The PDK used here is IHP SG13G2 with a modified .lib file: the timing, capacitance and power values were changed, while the .lef, .gds and wire RC files are unchanged. All results below are for the modified .lib, and differ from what the original PDK gives.

<file path="config.mk">
export PLATFORM = ihp-sg13g2
export DESIGN_NAME = dvi_tx_config_seq_flat
export DESIGN_NICKNAME = d
export VERILOG_FILES = /design/src/rtl/dvi_tx_cfg_pkg.sv /design/src/rtl/dvi_tx_config_seq_if.sv /design/src/rtl/dvi_tx_cfg_rom.sv /design/src/rtl/dvi_tx_config_seq.sv /design/src/flat_wrapper.sv
export SDC_FILE = /design/constraint.sdc
export NUM_CORES = 1
export LEC_CHECK = 0
export ABC_AREA = 1
export BUFFER_PORTS_ARGS = -buffer_cell sg13g2_buf_2
export CAP_MARGIN = 20
export CELL_PAD_IN_SITES_DETAIL_PLACEMENT = 2
export CELL_PAD_IN_SITES_GLOBAL_PLACEMENT = 2
export CORE_MARGIN = 20
export CORE_UTILIZATION = 41
export DETAILED_ROUTE_END_ITERATION = 6
export LIB_FILES = /design/modified/sg13g2_stdcell_typ_1p20V_25C.lib
export PLACE_DENSITY_LB_ADDON = 0.15
export SYNTH_ARGS = -nofsm -noshare
export SYNTH_HDL_FRONTEND = slang
export SYNTH_HIERARCHICAL = 1
export SYNTH_SLANG_ARGS = --single-unit
</file>
<file path="constraint.sdc">
create_clock -name iClk -period 5.71 [get_ports iClk]
set_input_delay 0.2855 -clock iClk [delete_from_list [all_inputs] [get_ports iClk]]
set_output_delay 0.2855 -clock iClk [all_outputs]
set_load 0.01 [all_outputs]
</file>
<file path="src/rtl/dvi_tx_cfg_pkg.sv">
// Shared types and constants for the DVI transmitter power-up register sequencer.
package dvi_tx_cfg_pkg;

    typedef enum logic [2:0] {
        StIdle,
        StDelay,
        StIssue,
        StWait,
        StRetry,
        StNext,
        StDone,
        StFail
    } state_e;

    localparam int unsigned REG_COUNT = 5;
    localparam int unsigned IDX_W     = 4;

    localparam logic [IDX_W-1:0] LAST_IDX = IDX_W'(REG_COUNT - 1);

    // 7-bit TWI slave address of the DVI transmitter
    localparam logic [6:0] DEV_ADDR_DEFAULT = 7'h76;

endpackage

</file>
<file path="src/rtl/dvi_tx_config_seq_if.sv">
// Write-request bus between the config sequencer (master) and the byte-level TWI write master.
interface dvi_tx_config_seq_if;

    logic       oWrValid;
    logic       iWrReady;
    logic [6:0] oWrDevAddr;
    logic [7:0] oWrRegAddr;
    logic [7:0] oWrData;
    logic       iWrDone;
    logic       iWrNack;

    modport master (
        output oWrValid,
        output oWrDevAddr,
        output oWrRegAddr,
        output oWrData,
        input  iWrReady,
        input  iWrDone,
        input  iWrNack
    );

    modport slave (
        input  oWrValid,
        input  oWrDevAddr,
        input  oWrRegAddr,
        input  oWrData,
        output iWrReady,
        output iWrDone,
        output iWrNack
    );

endinterface

</file>
<file path="src/rtl/dvi_tx_cfg_rom.sv">
// Fixed register/value table for the DVI transmitter; {reg, value} per index.
module dvi_tx_cfg_rom
    import dvi_tx_cfg_pkg::*;
(
    input  logic [IDX_W-1:0] idx_i,
    output logic [15:0]      entry_o
);

    // Table lookup; out-of-range indices read as zero
    always_comb begin
        entry_o = 16'h0000;
        case (idx_i)
            4'd0:    entry_o = 16'h49C0;
            4'd1:    entry_o = 16'h2109;
            4'd2:    entry_o = 16'h3308;
            4'd3:    entry_o = 16'h3416;
            4'd4:    entry_o = 16'h3660;
            default: entry_o = 16'h0000;
        endcase
    end

endmodule

</file>
<file path="src/rtl/dvi_tx_config_seq.sv">
// Power-up register sequencer: walks the config table and issues each entry as a TWI write,
// with startup delay, per-write timeout and bounded retries. oDone releases the video reset.
module dvi_tx_config_seq
    import dvi_tx_cfg_pkg::*;
#(
    parameter logic [6:0]  DEV_ADDR      = DEV_ADDR_DEFAULT,
    parameter logic [15:0] STARTUP_DELAY = 16'd50000,
    parameter logic [15:0] RETRY_DELAY   = 16'd1000,
    parameter logic [19:0] TIMEOUT       = 20'd200000,
    parameter int unsigned MAX_RETRIES   = 3
) (
    input  logic                 iClk,
    input  logic                 iRst,
    input  logic                 iStart,
    dvi_tx_config_seq_if.master  wr,
    output logic                 oBusy,
    output logic                 oDone,
    output logic                 oError,
    output logic [IDX_W-1:0]     oIndex
);

    localparam logic [7:0] RETRY_LIMIT = 8'(MAX_RETRIES);

    state_e           state_q;
    logic [15:0]      delay_q;
    logic [19:0]      timeout_q;
    logic [7:0]       retry_q;
    logic             valid_q;
    logic [7:0]       reg_q;
    logic [7:0]       data_q;
    logic             busy_q;
    logic             done_q;
    logic             error_q;
    logic [IDX_W-1:0] index_q;

    logic [IDX_W-1:0] rom_idx;
    logic [15:0]      rom_entry;

    // NEXT loads the following entry's payload directly, so look one index ahead there
    always_comb begin
        rom_idx = index_q;
        if (state_q == StNext) begin
            rom_idx = index_q + 4'd1;
        end
    end

    dvi_tx_cfg_rom u_rom (
        .idx_i   (rom_idx),
        .entry_o (rom_entry)
    );

    // Sequencer FSM with delay/timeout/retry counters and registered outputs
    always_ff @(posedge iClk) begin
        if (iRst) begin
            state_q   <= StIdle;
            delay_q   <= '0;
            timeout_q <= '0;
            retry_q   <= '0;
            valid_q   <= 1'b0;
            reg_q     <= '0;
            data_q    <= '0;
            busy_q    <= 1'b0;
            done_q    <= 1'b0;
            error_q   <= 1'b0;
            index_q   <= '0;
        end else begin
            unique case (state_q)
                StIdle, StDone, StFail: begin
                    if (iStart) begin
                        state_q <= StDelay;
                        delay_q <= STARTUP_DELAY;
                        index_q <= '0;
                        retry_q <= '0;
                        busy_q  <= 1'b1;
                        done_q  <= 1'b0;
                        error_q <= 1'b0;
                    end
                end
                StDelay: begin
                    if (delay_q == '0) begin
                        state_q <= StIssue;
                        valid_q <= 1'b1;
                        reg_q   <= rom_entry[15:8];
                        data_q  <= rom_entry[7:0];
                    end else begin
                        delay_q <= delay_q - 16'd1;
                    end
                end
                StIssue: begin
                    // Payload held stable until the TWI master accepts
                    if (wr.iWrReady) begin
                        state_q   <= StWait;
                        valid_q   <= 1'b0;
                        timeout_q <= TIMEOUT;
                    end
                end
                StWait: begin
                    if (wr.iWrDone && !wr.iWrNack) begin
                        state_q <= StNext;
                    end else if (wr.iWrDone || (timeout_q == '0)) begin
                        state_q <= StRetry;
                    end else begin
                        timeout_q <= timeout_q - 20'd1;
                    end
                end
                StRetry: begin
                    if (retry_q < RETRY_LIMIT) begin
                        retry_q <= retry_q + 8'd1;
                        delay_q <= RETRY_DELAY;
                        state_q <= StDelay;
                    end else begin
                        state_q <= StFail;
                        busy_q  <= 1'b0;
                        error_q <= 1'b1;
                    end
                end
                StNext: begin
                    if (index_q == LAST_IDX) begin
                        state_q <= StDone;
                        busy_q  <= 1'b0;
                        done_q  <= 1'b1;
                    end else begin
                        index_q <= index_q + 4'd1;
                        retry_q <= '0;
                        state_q <= StIssue;
                        valid_q <= 1'b1;
                        reg_q   <= rom_entry[15:8];
                        data_q  <= rom_entry[7:0];
                    end
                end
                default: state_q <= StIdle;
            endcase
        end
    end

    assign wr.oWrValid   = valid_q;
    assign wr.oWrDevAddr = DEV_ADDR;
    assign wr.oWrRegAddr = reg_q;
    assign wr.oWrData    = data_q;

    assign oBusy  = busy_q;
    assign oDone  = done_q;
    assign oError = error_q;
    assign oIndex = index_q;

endmodule

</file>
<file path="src/flat_wrapper.sv">
// flat-port wrapper written by rule: the top's interface ports become plain ports
module dvi_tx_config_seq_flat import dvi_tx_cfg_pkg::*;
#(
    parameter logic [6:0]  DEV_ADDR      = DEV_ADDR_DEFAULT,
    parameter logic [15:0] STARTUP_DELAY = 16'd50000,
    parameter logic [15:0] RETRY_DELAY   = 16'd1000,
    parameter logic [19:0] TIMEOUT       = 20'd200000,
    parameter int unsigned MAX_RETRIES   = 3
)
  (iClk, iRst, iStart, oBusy, oDone, oError, oIndex, wr_oWrValid, wr_oWrDevAddr, wr_oWrRegAddr, wr_oWrData, wr_iWrReady, wr_iWrDone, wr_iWrNack);
  dvi_tx_config_seq_if wr_i ();
  input  logic iClk;
  input  logic iRst;
  input  logic iStart;
  output logic oBusy;
  output logic oDone;
  output logic oError;
  output logic [IDX_W-1:0] oIndex;
  output wire logic [$bits(wr_i.oWrValid)-1:0] wr_oWrValid;
  output wire logic [$bits(wr_i.oWrDevAddr)-1:0] wr_oWrDevAddr;
  output wire logic [$bits(wr_i.oWrRegAddr)-1:0] wr_oWrRegAddr;
  output wire logic [$bits(wr_i.oWrData)-1:0] wr_oWrData;
  input wire logic [$bits(wr_i.iWrReady)-1:0] wr_iWrReady;
  input wire logic [$bits(wr_i.iWrDone)-1:0] wr_iWrDone;
  input wire logic [$bits(wr_i.iWrNack)-1:0] wr_iWrNack;
  assign wr_oWrValid = wr_i.oWrValid;
  assign wr_oWrDevAddr = wr_i.oWrDevAddr;
  assign wr_oWrRegAddr = wr_i.oWrRegAddr;
  assign wr_oWrData = wr_i.oWrData;
  assign wr_i.iWrReady = wr_iWrReady;
  assign wr_i.iWrDone = wr_iWrDone;
  assign wr_i.iWrNack = wr_iWrNack;
  dvi_tx_config_seq #(.DEV_ADDR(DEV_ADDR), .STARTUP_DELAY(STARTUP_DELAY), .RETRY_DELAY(RETRY_DELAY), .TIMEOUT(TIMEOUT), .MAX_RETRIES(MAX_RETRIES)) u_core (.iClk(iClk), .iRst(iRst), .iStart(iStart), .wr(wr_i), .oBusy(oBusy), .oDone(oDone), .oError(oError), .oIndex(oIndex));
endmodule
</file>
<file path="ihp-sg13g2_excerpts/config.mk">
# From ihp-sg13g2/config.mk (excerpt)
# The design's config.mk overrides what is set with ?=.
export DONT_USE_CELLS += \
sg13g2_lgcp_1 \
sg13g2_sighold \
sg13g2_slgcp_1 \
sg13g2_dfrbp_2
export MIN_ROUTING_LAYER    ?= Metal2
export MAX_ROUTING_LAYER    ?= Metal5
</file>
<file path="ihp-sg13g2_excerpts/tech.lef">
# From ihp-sg13g2/lef/sg13g2_tech.lef (excerpt)
LAYER Metal1
  TYPE ROUTING ;
  DIRECTION HORIZONTAL ;
  PITCH 0.42 ;
  WIDTH 0.16 ;
END Metal1
LAYER Metal2
  TYPE ROUTING ;
  DIRECTION VERTICAL ;
  PITCH 0.48 ;
  WIDTH 0.20 ;
END Metal2
LAYER Metal3
  TYPE ROUTING ;
  DIRECTION HORIZONTAL ;
  PITCH 0.42 ;
  WIDTH 0.20 ;
END Metal3
LAYER Metal4
  TYPE ROUTING ;
  DIRECTION VERTICAL ;
  PITCH 0.48 ;
  WIDTH 0.20 ;
END Metal4
LAYER Metal5
  TYPE ROUTING ;
  DIRECTION HORIZONTAL ;
  PITCH 0.42 ;
  WIDTH 0.20 ;
END Metal5
# From ihp-sg13g2/lef/sg13g2_stdcell.lef (excerpt)
SITE CoreSite
  CLASS CORE ;
  SIZE 0.48 BY 3.78 ;
END CoreSite
</file>
<file path="ihp-sg13g2_excerpts/setRC.tcl">
# From ihp-sg13g2/setRC.tcl (excerpt)
# kohm/um and pF/um, for estimates until the routed wires are extracted.
set_layer_rc -layer Metal2 -resistance 2.53519E-03 -capacitance 1.69121E-04
set_layer_rc -layer Metal3 -resistance 1.54329E-03 -capacitance 1.82832E-04
set_layer_rc -layer Metal4 -resistance 6.31424E-04 -capacitance 1.66454E-04
set_layer_rc -layer Metal5 -resistance 6.84051E-04 -capacitance 8.57431E-05
set_wire_rc -signal -resistance 2.07259E-03 -capacitance 1.73072E-04
set_wire_rc -clock -resistance 2.48603E-03 -capacitance 1.44812E-04
</file>
<file path="ihp-sg13g2_excerpts/modified/cells.lib">
/* modified .lib: these are not the original PDK's values */
/* An excerpt, not the whole library; the values are the modified ones that the flow read. Cells:
   for some kinds of gate, the type with the most total area after synthesis. It also covers part of
   the worst setup path after synthesis. Delay tables are given for some arcs of that path, cut to
   the rows and columns near its slews and loads. The other tables are samples, cut to their first
   index points. Other cells, attributes and tables are omitted. */
/* /design/modified/sg13g2_stdcell_typ_1p20V_25C.lib (modified) */
library (sg13g2_stdcell_typ_1p20V_25C) {
  delay_model : table_lookup;
  capacitive_load_unit (1,pf);
  leakage_power_unit : "1pW";
  time_unit : "1ns";
  voltage_unit : "1V";
  input_threshold_pct_fall : 50;
  input_threshold_pct_rise : 50;
  nom_voltage : 1.2;
  output_threshold_pct_fall : 50;
  output_threshold_pct_rise : 50;
  slew_lower_threshold_pct_fall : 20;
  slew_lower_threshold_pct_rise : 20;
  slew_upper_threshold_pct_fall : 80;
  slew_upper_threshold_pct_rise : 80;
  power_lut_template (POWER_7x7ds1) {
    variable_1 : input_transition_time;
    variable_2 : total_output_net_capacitance;
  }
  lu_table_template (TIMING_DELAY_7x7ds1) {
    variable_1 : input_net_transition;
    variable_2 : total_output_net_capacitance;
  }
  power_lut_template (passive_POWER_7x1ds1) {
    variable_1 : input_transition_time;
  }
  cell (sg13g2_a21oi_1) {
    area : 9.072;
    cell_leakage_power : 58.3833;
    pin (Y) {
      direction : "output";
      function : "!((A1*A2)+B1)";
      max_capacitance : 0.3;
      timing () {
        related_pin : "A1";
        timing_sense : negative_unate;
        timing_type : combinational;
        cell_rise (TIMING_DELAY_7x7ds1) {
          index_1 ("0.0186, 0.0966, 0.174");
          index_2 ("0.001, 0.0234, 0.039");
          values ( \
            "0.0619215, 0.235888, 0.354732", \
            "0.0958951, 0.278734, 0.398137", \
            "0.114492, 0.314757, 0.435679" \
          );
        }
      }
    }
    pin (A1) {
      direction : "input";
      capacitance : 0.00328517;
    }
    pin (A2) {
      direction : "input";
      capacitance : 0.00332394;
    }
    pin (B1) {
      direction : "input";
      capacitance : 0.00313734;
    }
  }
  cell (sg13g2_and2_1) {
    area : 9.072;
    cell_leakage_power : 88.0704;
    pin (X) {
      direction : "output";
      function : "(A*B)";
      max_capacitance : 0.3;
      timing () {
        related_pin : "A";
        timing_sense : positive_unate;
        timing_type : combinational;
        cell_rise (TIMING_DELAY_7x7ds1) {
          index_1 ("0.0186, 0.0966");
          index_2 ("0.001, 0.0234, 0.039");
          values ( \
            "0.112706, 0.229639, 0.303934", \
            "0.167428, 0.286017, 0.360182" \
          );
        }
      }
    }
    pin (A) {
      direction : "input";
      capacitance : 0.00259341;
    }
    pin (B) {
      direction : "input";
      capacitance : 0.00258684;
    }
  }
  cell (sg13g2_buf_1) {
    area : 7.2576;
    cell_leakage_power : 84.9441;
    pin (X) {
      direction : "output";
      function : "A";
      max_capacitance : 0.3;
    }
    pin (A) {
      direction : "input";
      capacitance : 0.00187861;
    }
  }
  cell (sg13g2_buf_16) {
    area : 45.36;
    pin (X) {
      direction : "output";
      function : "A";
      max_capacitance : 4.8;
      timing () {
        related_pin : "A";
        timing_sense : positive_unate;
        timing_type : combinational;
        cell_fall (TIMING_DELAY_7x7ds1) {
          index_1 ("0.0186, 0.0966, 0.174");
          index_2 ("0.001, 0.3744");
          values ( \
            "0.0833222, 0.171019", \
            "0.132207, 0.221612", \
            "0.164665, 0.256765" \
          );
        }
      }
    }
    pin (A) {
      direction : "input";
      capacitance : 0.0141514;
    }
  }
  cell (sg13g2_dfrbpq_1) {
    area : 48.9888;
    cell_leakage_power : 265.468;
    pin (Q) {
      direction : "output";
      function : "IQ";
      max_capacitance : 0.3;
      timing () {
        related_pin : "CLK";
        timing_sense : non_unate;
        timing_type : rising_edge;
        cell_fall (TIMING_DELAY_7x7ds1) {
          index_1 ("0.0186, 0.0966, 0.174");
          index_2 ("0.001, 0.0234, 0.039");
          values ( \
            "0.248399, 0.33668, 0.392407", \
            "0.308949, 0.397433, 0.453381", \
            "0.349655, 0.438092, 0.493979" \
          );
        }
      }
    }
    pin (CLK) {
      direction : "input";
      capacitance : 0.00221574;
      internal_power () {
        rise_power (passive_POWER_7x1ds1) {
          index_1 ("0.0186, 0.0966, 0.174");
          values ( \
            "0.0128143, 0.0123662, 0.0123968" \
          );
        }
      }
    }
    pin (D) {
      direction : "input";
      capacitance : 0.0011357;
    }
    pin (RESET_B) {
      direction : "input";
      capacitance : 0.00406933;
    }
    ff (IQ,IQN) {
      clear : "RESET_B'";
      clocked_on : "CLK";
      next_state : "D";
    }
  }
  cell (sg13g2_inv_1) {
    area : 5.4432;
    cell_leakage_power : 35.9118;
    pin (Y) {
      direction : "output";
      function : "!(A)";
      max_capacitance : 0.3;
      internal_power () {
        related_pin : "A";
        rise_power (POWER_7x7ds1) {
          index_1 ("0.0186, 0.0966");
          index_2 ("0.001, 0.0234, 0.039");
          values ( \
            "0.00296082, 0.00380743, 0.00379579", \
            "0.00295994, 0.00333616, 0.00348564" \
          );
        }
      }
    }
    pin (A) {
      direction : "input";
      capacitance : 0.00286745;
    }
  }
  cell (sg13g2_inv_4) {
    area : 10.8864;
    pin (Y) {
      direction : "output";
      function : "!(A)";
      max_capacitance : 1.2;
      timing () {
        related_pin : "A";
        timing_sense : negative_unate;
        timing_type : combinational;
        cell_fall (TIMING_DELAY_7x7ds1) {
          index_1 ("0.0966, 0.174, 0.3294");
          index_2 ("0.001, 0.0936");
          values ( \
            "0.0367773, 0.135329", \
            "0.045924, 0.174371", \
            "0.057333, 0.232823" \
          );
        }
      }
    }
    pin (A) {
      direction : "input";
      capacitance : 0.0112211;
    }
  }
  cell (sg13g2_nand2_2) {
    area : 10.8864;
    cell_leakage_power : 112.416;
    pin (Y) {
      direction : "output";
      function : "!(A*B)";
      max_capacitance : 0.6;
    }
    pin (A) {
      direction : "input";
      capacitance : 0.00581528;
    }
    pin (B) {
      direction : "input";
      capacitance : 0.00594166;
    }
  }
  cell (sg13g2_nand3_1) {
    area : 9.072;
    pin (Y) {
      direction : "output";
      function : "!(A*B*C)";
      max_capacitance : 0.3;
      timing () {
        related_pin : "A";
        timing_sense : negative_unate;
        timing_type : combinational;
        cell_fall (TIMING_DELAY_7x7ds1) {
          index_1 ("0.0966, 0.174");
          index_2 ("0.001, 0.0234, 0.039");
          values ( \
            "0.0930236, 0.290889, 0.416303", \
            "0.114748, 0.338121, 0.466017" \
          );
        }
      }
    }
    pin (A) {
      direction : "input";
      capacitance : 0.00299496;
    }
    pin (B) {
      direction : "input";
      capacitance : 0.00312987;
    }
    pin (C) {
      direction : "input";
      capacitance : 0.00309834;
    }
  }
  cell (sg13g2_nor2_1) {
    area : 7.2576;
    cell_leakage_power : 58.0465;
    pin (Y) {
      direction : "output";
      function : "!(A+B)";
      max_capacitance : 0.3;
      internal_power () {
        related_pin : "B";
        rise_power (POWER_7x7ds1) {
          index_1 ("0.0186, 0.0966, 0.174");
          index_2 ("0.001, 0.0234");
          values ( \
            "0.00304878, 0.00361903", \
            "0.00293493, 0.00327331", \
            "0.00314524, 0.00324312" \
          );
        }
      }
    }
    pin (A) {
      direction : "input";
      capacitance : 0.00297987;
    }
    pin (B) {
      direction : "input";
      capacitance : 0.00286068;
    }
  }
  cell (sg13g2_nor2_2) {
    area : 10.8864;
    pin (Y) {
      direction : "output";
      function : "!(A+B)";
      max_capacitance : 0.3;
      timing () {
        related_pin : "B";
        timing_sense : negative_unate;
        timing_type : combinational;
        cell_rise (TIMING_DELAY_7x7ds1) {
          index_1 ("0.0186, 0.0966");
          index_2 ("0.0234, 0.039");
          values ( \
            "0.0903787, 0.131927", \
            "0.12125, 0.163732" \
          );
        }
      }
    }
    pin (A) {
      direction : "input";
      capacitance : 0.00568725;
    }
    pin (B) {
      direction : "input";
      capacitance : 0.00549223;
    }
  }
  cell (sg13g2_tielo) {
    area : 7.2576;
    cell_leakage_power : 42.229;
    pin (L_LO) {
      direction : "output";
      function : "0";
    }
  }
  cell (sg13g2_xnor2_1) {
    area : 14.5152;
    cell_leakage_power : 111.017;
    pin (Y) {
      direction : "output";
      function : "!(A^B)";
      max_capacitance : 0.3;
      timing () {
        related_pin : "A";
        timing_sense : non_unate;
        timing_type : combinational;
        cell_rise (TIMING_DELAY_7x7ds1) {
          index_1 ("0.0186, 0.0966, 0.174");
          index_2 ("0.001, 0.0234");
          values ( \
            "0.0587478, 0.201328", \
            "0.0884928, 0.23607", \
            "0.106971, 0.266076" \
          );
        }
      }
    }
    pin (A) {
      direction : "input";
      capacitance : 0.00646506;
    }
    pin (B) {
      direction : "input";
      capacitance : 0.00585156;
    }
  }
}
</file>
# results with the modified .lib
== Word level (Yosys, flattened, before mapping) ==
Cells that the tools add are included.

* Add/sub/neg operators: 4
* $lt $le $gt $ge: 1
* Eq/ne operators: 23
* Muxes and demuxes: 44
* Reductions and logical operators: 25

{| class="wikitable"
|+ Operators with widths
! cell !! count
|-
| 15-bit case mux with 5 select lines || 1
|-
| 20-bit two-way mux || 3
|-
| 8-bit two-way mux || 7
|-
| 16-bit two-way mux || 3
|-
| 16-bit case mux with 3 select lines || 1
|-
| 20-bit case mux with 2 select lines || 1
|-
| 8-bit case mux with 2 select lines || 2
|-
| 8-bit case mux with 3 select lines || 1
|-
| 4-bit AND reduction || 6
|-
| 3-bit two-way mux || 7
|-
| 20-bit logical NOT || 1
|-
| 20-bit by 1-bit subtractor with 20-bit output (second input constant) || 1
|-
| 3-bit case mux with 6 select lines || 1
|-
| 16-bit logical NOT || 1
|-
| 2-bit inequality test (second input constant) || 8
|-
| 16-bit by 1-bit subtractor with 16-bit output (second input constant) || 1
|-
| 3-bit == test (second input constant) || 4
|-
| 4-bit two-way mux || 3
|-
| 3-bit AND reduction || 4
|-
| 1-bit two-way mux || 9
|-
| 3-bit nonzero test || 3
|-
| 8-bit by 1-bit adder with 8-bit output (second input constant) || 1
|-
| 4-bit by 2-bit == test with 1-bit output (second input constant) || 2
|-
| 4-bit by 3-bit == test with 1-bit output (second input constant) || 2
|-
| 17 further kinds || 24
|}

* Register bits after elaboration: 71
* Bits of input ports: 6
* Output and inout bits: 31
* Logic and storage cells: 108

== Longest topological paths before layout ==
* Depth after elaboration: 6
* Mapped depth: 15
* Mapped depth without buffers: 15

== Cells and area by module ==
The synthesis kept the hierarchy.

{| class="wikitable"
|+ Modules (own cells, without submodules)
! module !! times used !! cells each !! area an instance (um2) !! sequential area each (um2)
|-
| dvi_tx_config_seq || 1 || 524 || 7283.0 || 3478.2
|-
| dvi_tx_cfg_rom || 1 || 31 || 264.9 || 0.0
|}

== Worst setup path after synthesis ==
No wires, ideal clock.

* Kind: register -> register
* Start: register u_core.timeout_q[0]
* End: register u_core.timeout_q[1]
* Setup time: 0.196 ns
* Data arrival time: 1.925 ns
* Data required time: 5.514 ns
* Setup slack: 3.589 ns
* Stages on the path, launching flop included: 16
* Path buffers: 2
* Period minus slack after synthesis: 2.121 ns
* Cell sequence: dfrbpq_1 -> buf_8 -> nor3_2 -> nand3_1 -> nor4_2 -> nand2_2 -> nor4_2 -> nand2_2 -> nor4_2 -> nor2b_2 -> nor2_2 -> inv_4 -> buf_16 -> nor2b_1 -> nor2_1 -> nor2_1

* Cells in the longest elaborated chain, start to end: 4
* Elaborated cells on any way between the ends: 8
* Classes of those cells: 1 x add/sub; 1 x eq/ne; 3 x mux; 3 x reduce/logical

{| class="wikitable"
|+ RTL lines
! what !! RTL line !! RTL
|-
| start, declared || dvi_tx_config_seq.sv:26 || <nowiki>logic [19:0] timeout_q;</nowiki>
|-
| start signal, assigned || dvi_tx_config_seq.sv:103 || <nowiki>timeout_q <= timeout_q - 20'd1;</nowiki>
|-
| 20-bit by 1-bit subtractor with 20-bit output or 20-bit logical NOT (tied branches) || dvi_tx_config_seq.sv:103, dvi_tx_config_seq.sv:100 ||
|-
| 20-bit two-way mux or 1-bit logical OR (tied branches) || dvi_tx_config_seq.sv:100 || <nowiki>end else if (wr.iWrDone || (timeout_q == '0)) begin</nowiki>
|-
| 20-bit two-way mux or 2-bit inequality test (tied branches) || - ||
|-
| 20-bit case mux with 2 select lines or 4-bit AND reduction (tied branches) || - ||
|}

Several ways; a longest one is shown, not always the timed one. The select of a mux whose other input is x is not followed.
A chain may end at the register's enable or synchronous reset.

== Worst setup path in the final report ==
* Start: register u_core.timeout_q[0]
* End: register u_core.timeout_q[13]

Same word-level chain as after synthesis.

== The excerpt's cells in the synthesized netlist ==
{| class="wikitable"
|+ Cells by type
! cell !! count !! area (um2)
|-
| dfrbpq_1 || 71 || 3478.2
|-
| nor2_1 || 175 || 1270.1
|-
| inv_1 || 75 || 408.2
|-
| a21oi_1 || 29 || 263.1
|-
| xnor2_1 || 12 || 174.2
|-
| buf_1 || 23 || 166.9
|-
| nor2_2 || 8 || 87.1
|-
| nand2_2 || 6 || 65.3
|-
| buf_16 || 1 || 45.4
|-
| nand3_1 || 4 || 36.3
|-
| and2_1 || 3 || 27.2
|-
| tielo || 2 || 14.5
|-
| inv_4 || 1 || 10.9
|-
| types not in the excerpt (14) || 145 || 1500.5
|-
| all cells || 555 || 7547.9
|}

== Cell delays on the worst setup path before layout ==
No wires, ideal clock.

* Kind: register -> register
* Launch clock arrival: 0.0000 ns

{| class="wikitable"
|+ Arcs
! cell !! pins !! edges !! slew at the input (ns) !! fanout !! output load (pF) !! cell delay (ns)
|-
| dfrbpq_1 || CLK->Q || rise->fall || 0.0000 || 1 || 0.0070 || 0.2576
|-
| buf_8 || A->X || fall->fall || 0.0510 || 5 || 0.0204 || 0.1127
|-
| nor3_2 || A->Y || fall->rise || 0.0321 || 3 || 0.0122 || 0.1130
|-
| nand3_1 || A->Y || rise->fall || 0.1087 || 3 || 0.0139 || 0.2125
|-
| nor4_2 || D->Y || fall->rise || 0.1948 || 3 || 0.0148 || 0.1785
|-
| nand2_2 || A->Y || rise->fall || 0.1832 || 2 || 0.0111 || 0.1258
|-
| nor4_2 || D->Y || fall->rise || 0.0956 || 3 || 0.0148 || 0.1552
|-
| nand2_2 || A->Y || rise->fall || 0.1723 || 7 || 0.0249 || 0.1819
|-
| nor4_2 || D->Y || fall->rise || 0.1442 || 1 || 0.0057 || 0.1154
|-
| nor2b_2 || A->Y || rise->fall || 0.1129 || 4 || 0.0138 || 0.0601
|-
| nor2_2 || B->Y || fall->rise || 0.0418 || 4 || 0.0288 || 0.1141
|-
| inv_4 || A->Y || rise->fall || 0.1242 || 6 || 0.0279 || 0.0717
|-
| buf_16 || A->X || fall->fall || 0.0512 || 10 || 0.0356 || 0.1120
|-
| nor2b_1 || A->Y || fall->rise || 0.0313 || 1 || 0.0030 || 0.0462
|-
| nor2_1 || A->Y || rise->fall || 0.0417 || 1 || 0.0028 || 0.0342
|-
| nor2_1 || B->Y || fall->rise || 0.0251 || 1 || 0.0011 || 0.0347
|}

* Data arrival time: 1.9254 ns
* Data required time: 5.5143 ns
* Setup slack: 3.5889 ns

# results with the modified .lib
==> results.md <==
- Post-synthesis cell type count: 27
- First-pass GRT wire length: 25.16 mm
- Critical path's top delay family: simple AND/OR/NAND/NOR gates
- Worst path depth: 13
- Fin nets: 684
- Worst-Margin Slew: 270.0 ps
- Mapped cell area: 7548 µm²
- Post-synthesis sequential area ratio: 46.08%
- Period minus WS final: 2822 ps
- Crit end category: register
- ANT cells: 0
- Vert. Die Dim: 175.7 µm
- Critical path's slowest cell: dfrbpq_1
- Gr usage total: 7.004%
- R2r worst-path depth: 13
- Critical path class: register to register
- Area grow syn2layout: 15.89%
- Hpwl dp: 11.84 mm
- Avg Synthesized Cell Area: 13.60 µm²
- Final WL: 15.35 mm
- FF-to-FF Start: u_core/timeout_q[0]
- Antenna violations before repair: 0
- Vias per inst: 5.204
- Post-CTS setup buffer count: 0
- Post-Layout Inst Area: 8747 µm²
- Initial DRC count: 123
- IO Count: 37
- Synth Register Bits: 71
- Depth of the CTS H-tree: 4
- Worst Path Max Fanout: 8
- Site row count: 35
- CTS Hold Bufs: 1
- Most frequent cells in the layout: nor2_1, nor3_1, tiehi
- Synth warn: 5
- DRC viols: 0
- Placed Cells: 658
- F_max: 354.3 MHz
- Via count: 3565
- Power density over cell area: 277.0 nW/µm²
- Final Skew: 13.49 ps
- Max cap viols: 0
- TritonCTS Buffers: 17
- Final Worst Setup Slack: 2888 ps
- Clock Pin Slew Worst Setup and Hold Paths: 50 ps
- Vias in the first global route: 3926
- Worst stage delay on the critical path: 370 ps
- Relative slew slack: 89.23%
- Critical Path RT: 5940 ps
- Largest net degree at the start of global routing: 17
- Post-place setup slack: 2913 ps
- Max Slew Vio Count: 0
- Synth Instances: 555
- CP startpoint kind: register
- R2R setup slack: 2890 ps
- IO Port Bufs: 29
- CTS tree: built
- Leak pwr: 417.5 nW
- Worst-path cell chain: nor3_2 > nand3_1 > nor4_2 > nand2_2 > nor4_2 > nand2_2 > nor4_2 > nor2b_2 > nor2_2 > buf_1 > buf_1 > a21oi_1 > nor2_1
- Final cell count without fillers: 685
- Final ANT Viol Nets: 0
- Routed wire per std cell: 22.41 µm
- Final setup violation count: 0
- Clk sinks: 71
- Taps Inserted: 0
- Final worst-path cycle share: 49.43%
- Placed inst area: 8257 µm²
- Crit path DAT: 3050 ps
- Die width: 175.7 µm
- Share of cells above drive strength 1: 13.14%
- Most Frequent Cell on Critical Path: nor4_2
- Initial DRT Pass Iterations: 4
- Clock Path Buffers: 2
- CTS root buffer: buf_4
- Total core area: 17910 µm²
- CP bufs+invs: 2
- Failing checks: fanout limit
- Fin. Hold Viols: 0
- Worst hold-check path type: input pin to register
- Die Area: 30860 µm²
- Status: complete, but fails checks
- Commonest non-fill, non-tap cell in the layout: nor2_1
- Max-fanout violation count: 1
- Post-CTS Resized: 0
- Worst vdd ir: 0.004607 V
- RSZ-0062 raised after global routing: no
- Critical Path Start: u_core/timeout_q[0]
- Fin util: 48.85%
- Initial Util: 42.15%
- Crit path to: u_core/timeout_q[13]
- Gr ovfl total: 0
- Reg-to-reg endpoint: u_core/timeout_q[13]
- Clock latency on the worst-skew pair: 440 ps
- Post-Route Setup TNS: 0 ps
- Gp weighted congestion: 0.4853
[per-layer routing]
layer / GRT usage [%] / routed length (µm) / up-vias / part of all wire (%)
Metal5: 0 / 0 / - / 0
Metal4: 0.1030 / 84 / 0 / 0.55
Metal3: 9.788 / 5893 / 16 / 38
Metal2: 19.31 / 9374 / 1584 / 61
Metal1: - / - / 1965 / -
[cell families after synthesis]
logic type,after synthesis,share of synthesized area (%)
AO/OA/AOI/OAI,29,3.486
buffers and inverters,110,10.02
other,3,0.2885
flip-flops,71,46.08
AND/OR/NAND/NOR,326,37.04
XOR/XNOR,16,3.077
[report_power, final]
| part | internal [mW] | total (mW) | switching (mW) |
|---|---|---|---|
| logic | 0.371 | 0.832 | 0.461 |
| registers | 0.999 | 1.07 | 0.0687 |
| clock network | 0.393 | 0.523 | 0.130 |
| total | 1.76 | 2.42 | 0.660 |
[registers in the layout, indices dropped and copies added (netlist names), 3 cells and up]
signal	cells
u_core/timeout_q	20
u_core/delay_q	16
u_core/retry_q	8
u_core/wr.oWrData	8
u_core/wr.oWrRegAddr	8
u_core/oIndex	4
u_core/state_q	3
[synthesized netlist by cell type]
master / count / area [µm²]
inv_1: 75 / 408.2
nor4_2: 6 / 130.6
nor4_1: 5 / 54.43
xor2_1: 4 / 58.06
buf_16: 1 / 45.36
buf_8: 3 / 70.76
nand4_1: 1 / 10.89
nor3_1: 82 / 743.9
inv_2: 5 / 36.29
nand2_1: 8 / 58.06
nor2_2: 8 / 87.09
nor2b_1: 17 / 154.2
buf_1: 23 / 166.9
nand3_1: 4 / 36.29
inv_4: 1 / 10.89
buf_2: 2 / 18.14
dfrbpq_1: 71 / 3478
a21oi_1: 29 / 263.1
nand2b_1: 2 / 18.14
nand2_2: 6 / 65.32
nor3_2: 7 / 114.3
nor2_1: 175 / 1270
tielo: 2 / 14.52
and2_1: 3 / 27.22
tiehi: 1 / 7.258
xnor2_1: 12 / 174.2
nor2b_2: 2 / 25.40
[tightest hold or removal path, stage by stage]
cell	delay (ps)
buf_2	90
nor2_1	40
nor2b_2	90
nor2_1	60
nor3_1	40
[metrics by stage]
stage	power [mW]	hold slack [ps]
global route	2.568	221.0
CTS	2.449	203.2
global placement	1.865	396.1
floorplan	1.687	382.0
detailed placement	1.909	403.4
finish	2.423	216.2
[final cells by class]
cell class / instances / area (µm²)
tie cells: 79 / 573.4
multi-input cells: 371 / 3291
inverters: 81 / 455.4
flip-flops and latches: 71 / 3478
clock buffers: 26 / 473.6
repair buffers: 57 / 475.4
fillers: 1231 / 9161
[worst min path at each step]
stage	slack, ps	to	start	depth (start not counted)
finish	220	u_core/timeout_q[0]	wr_iWrDone	5
global placement	400	u_core/retry_q[2]	u_core/retry_q[2]	2
detailed placement	400	u_core/retry_q[6]	u_core/retry_q[6]	2
CTS	200	u_core/timeout_q[0]	wr_iWrDone	5
global route	220	u_core/timeout_q[0]	wr_iWrDone	5
floorplan	380	u_core/retry_q[4]	u_core/retry_q[4]	2
Power figures use the tool's default switching activity.
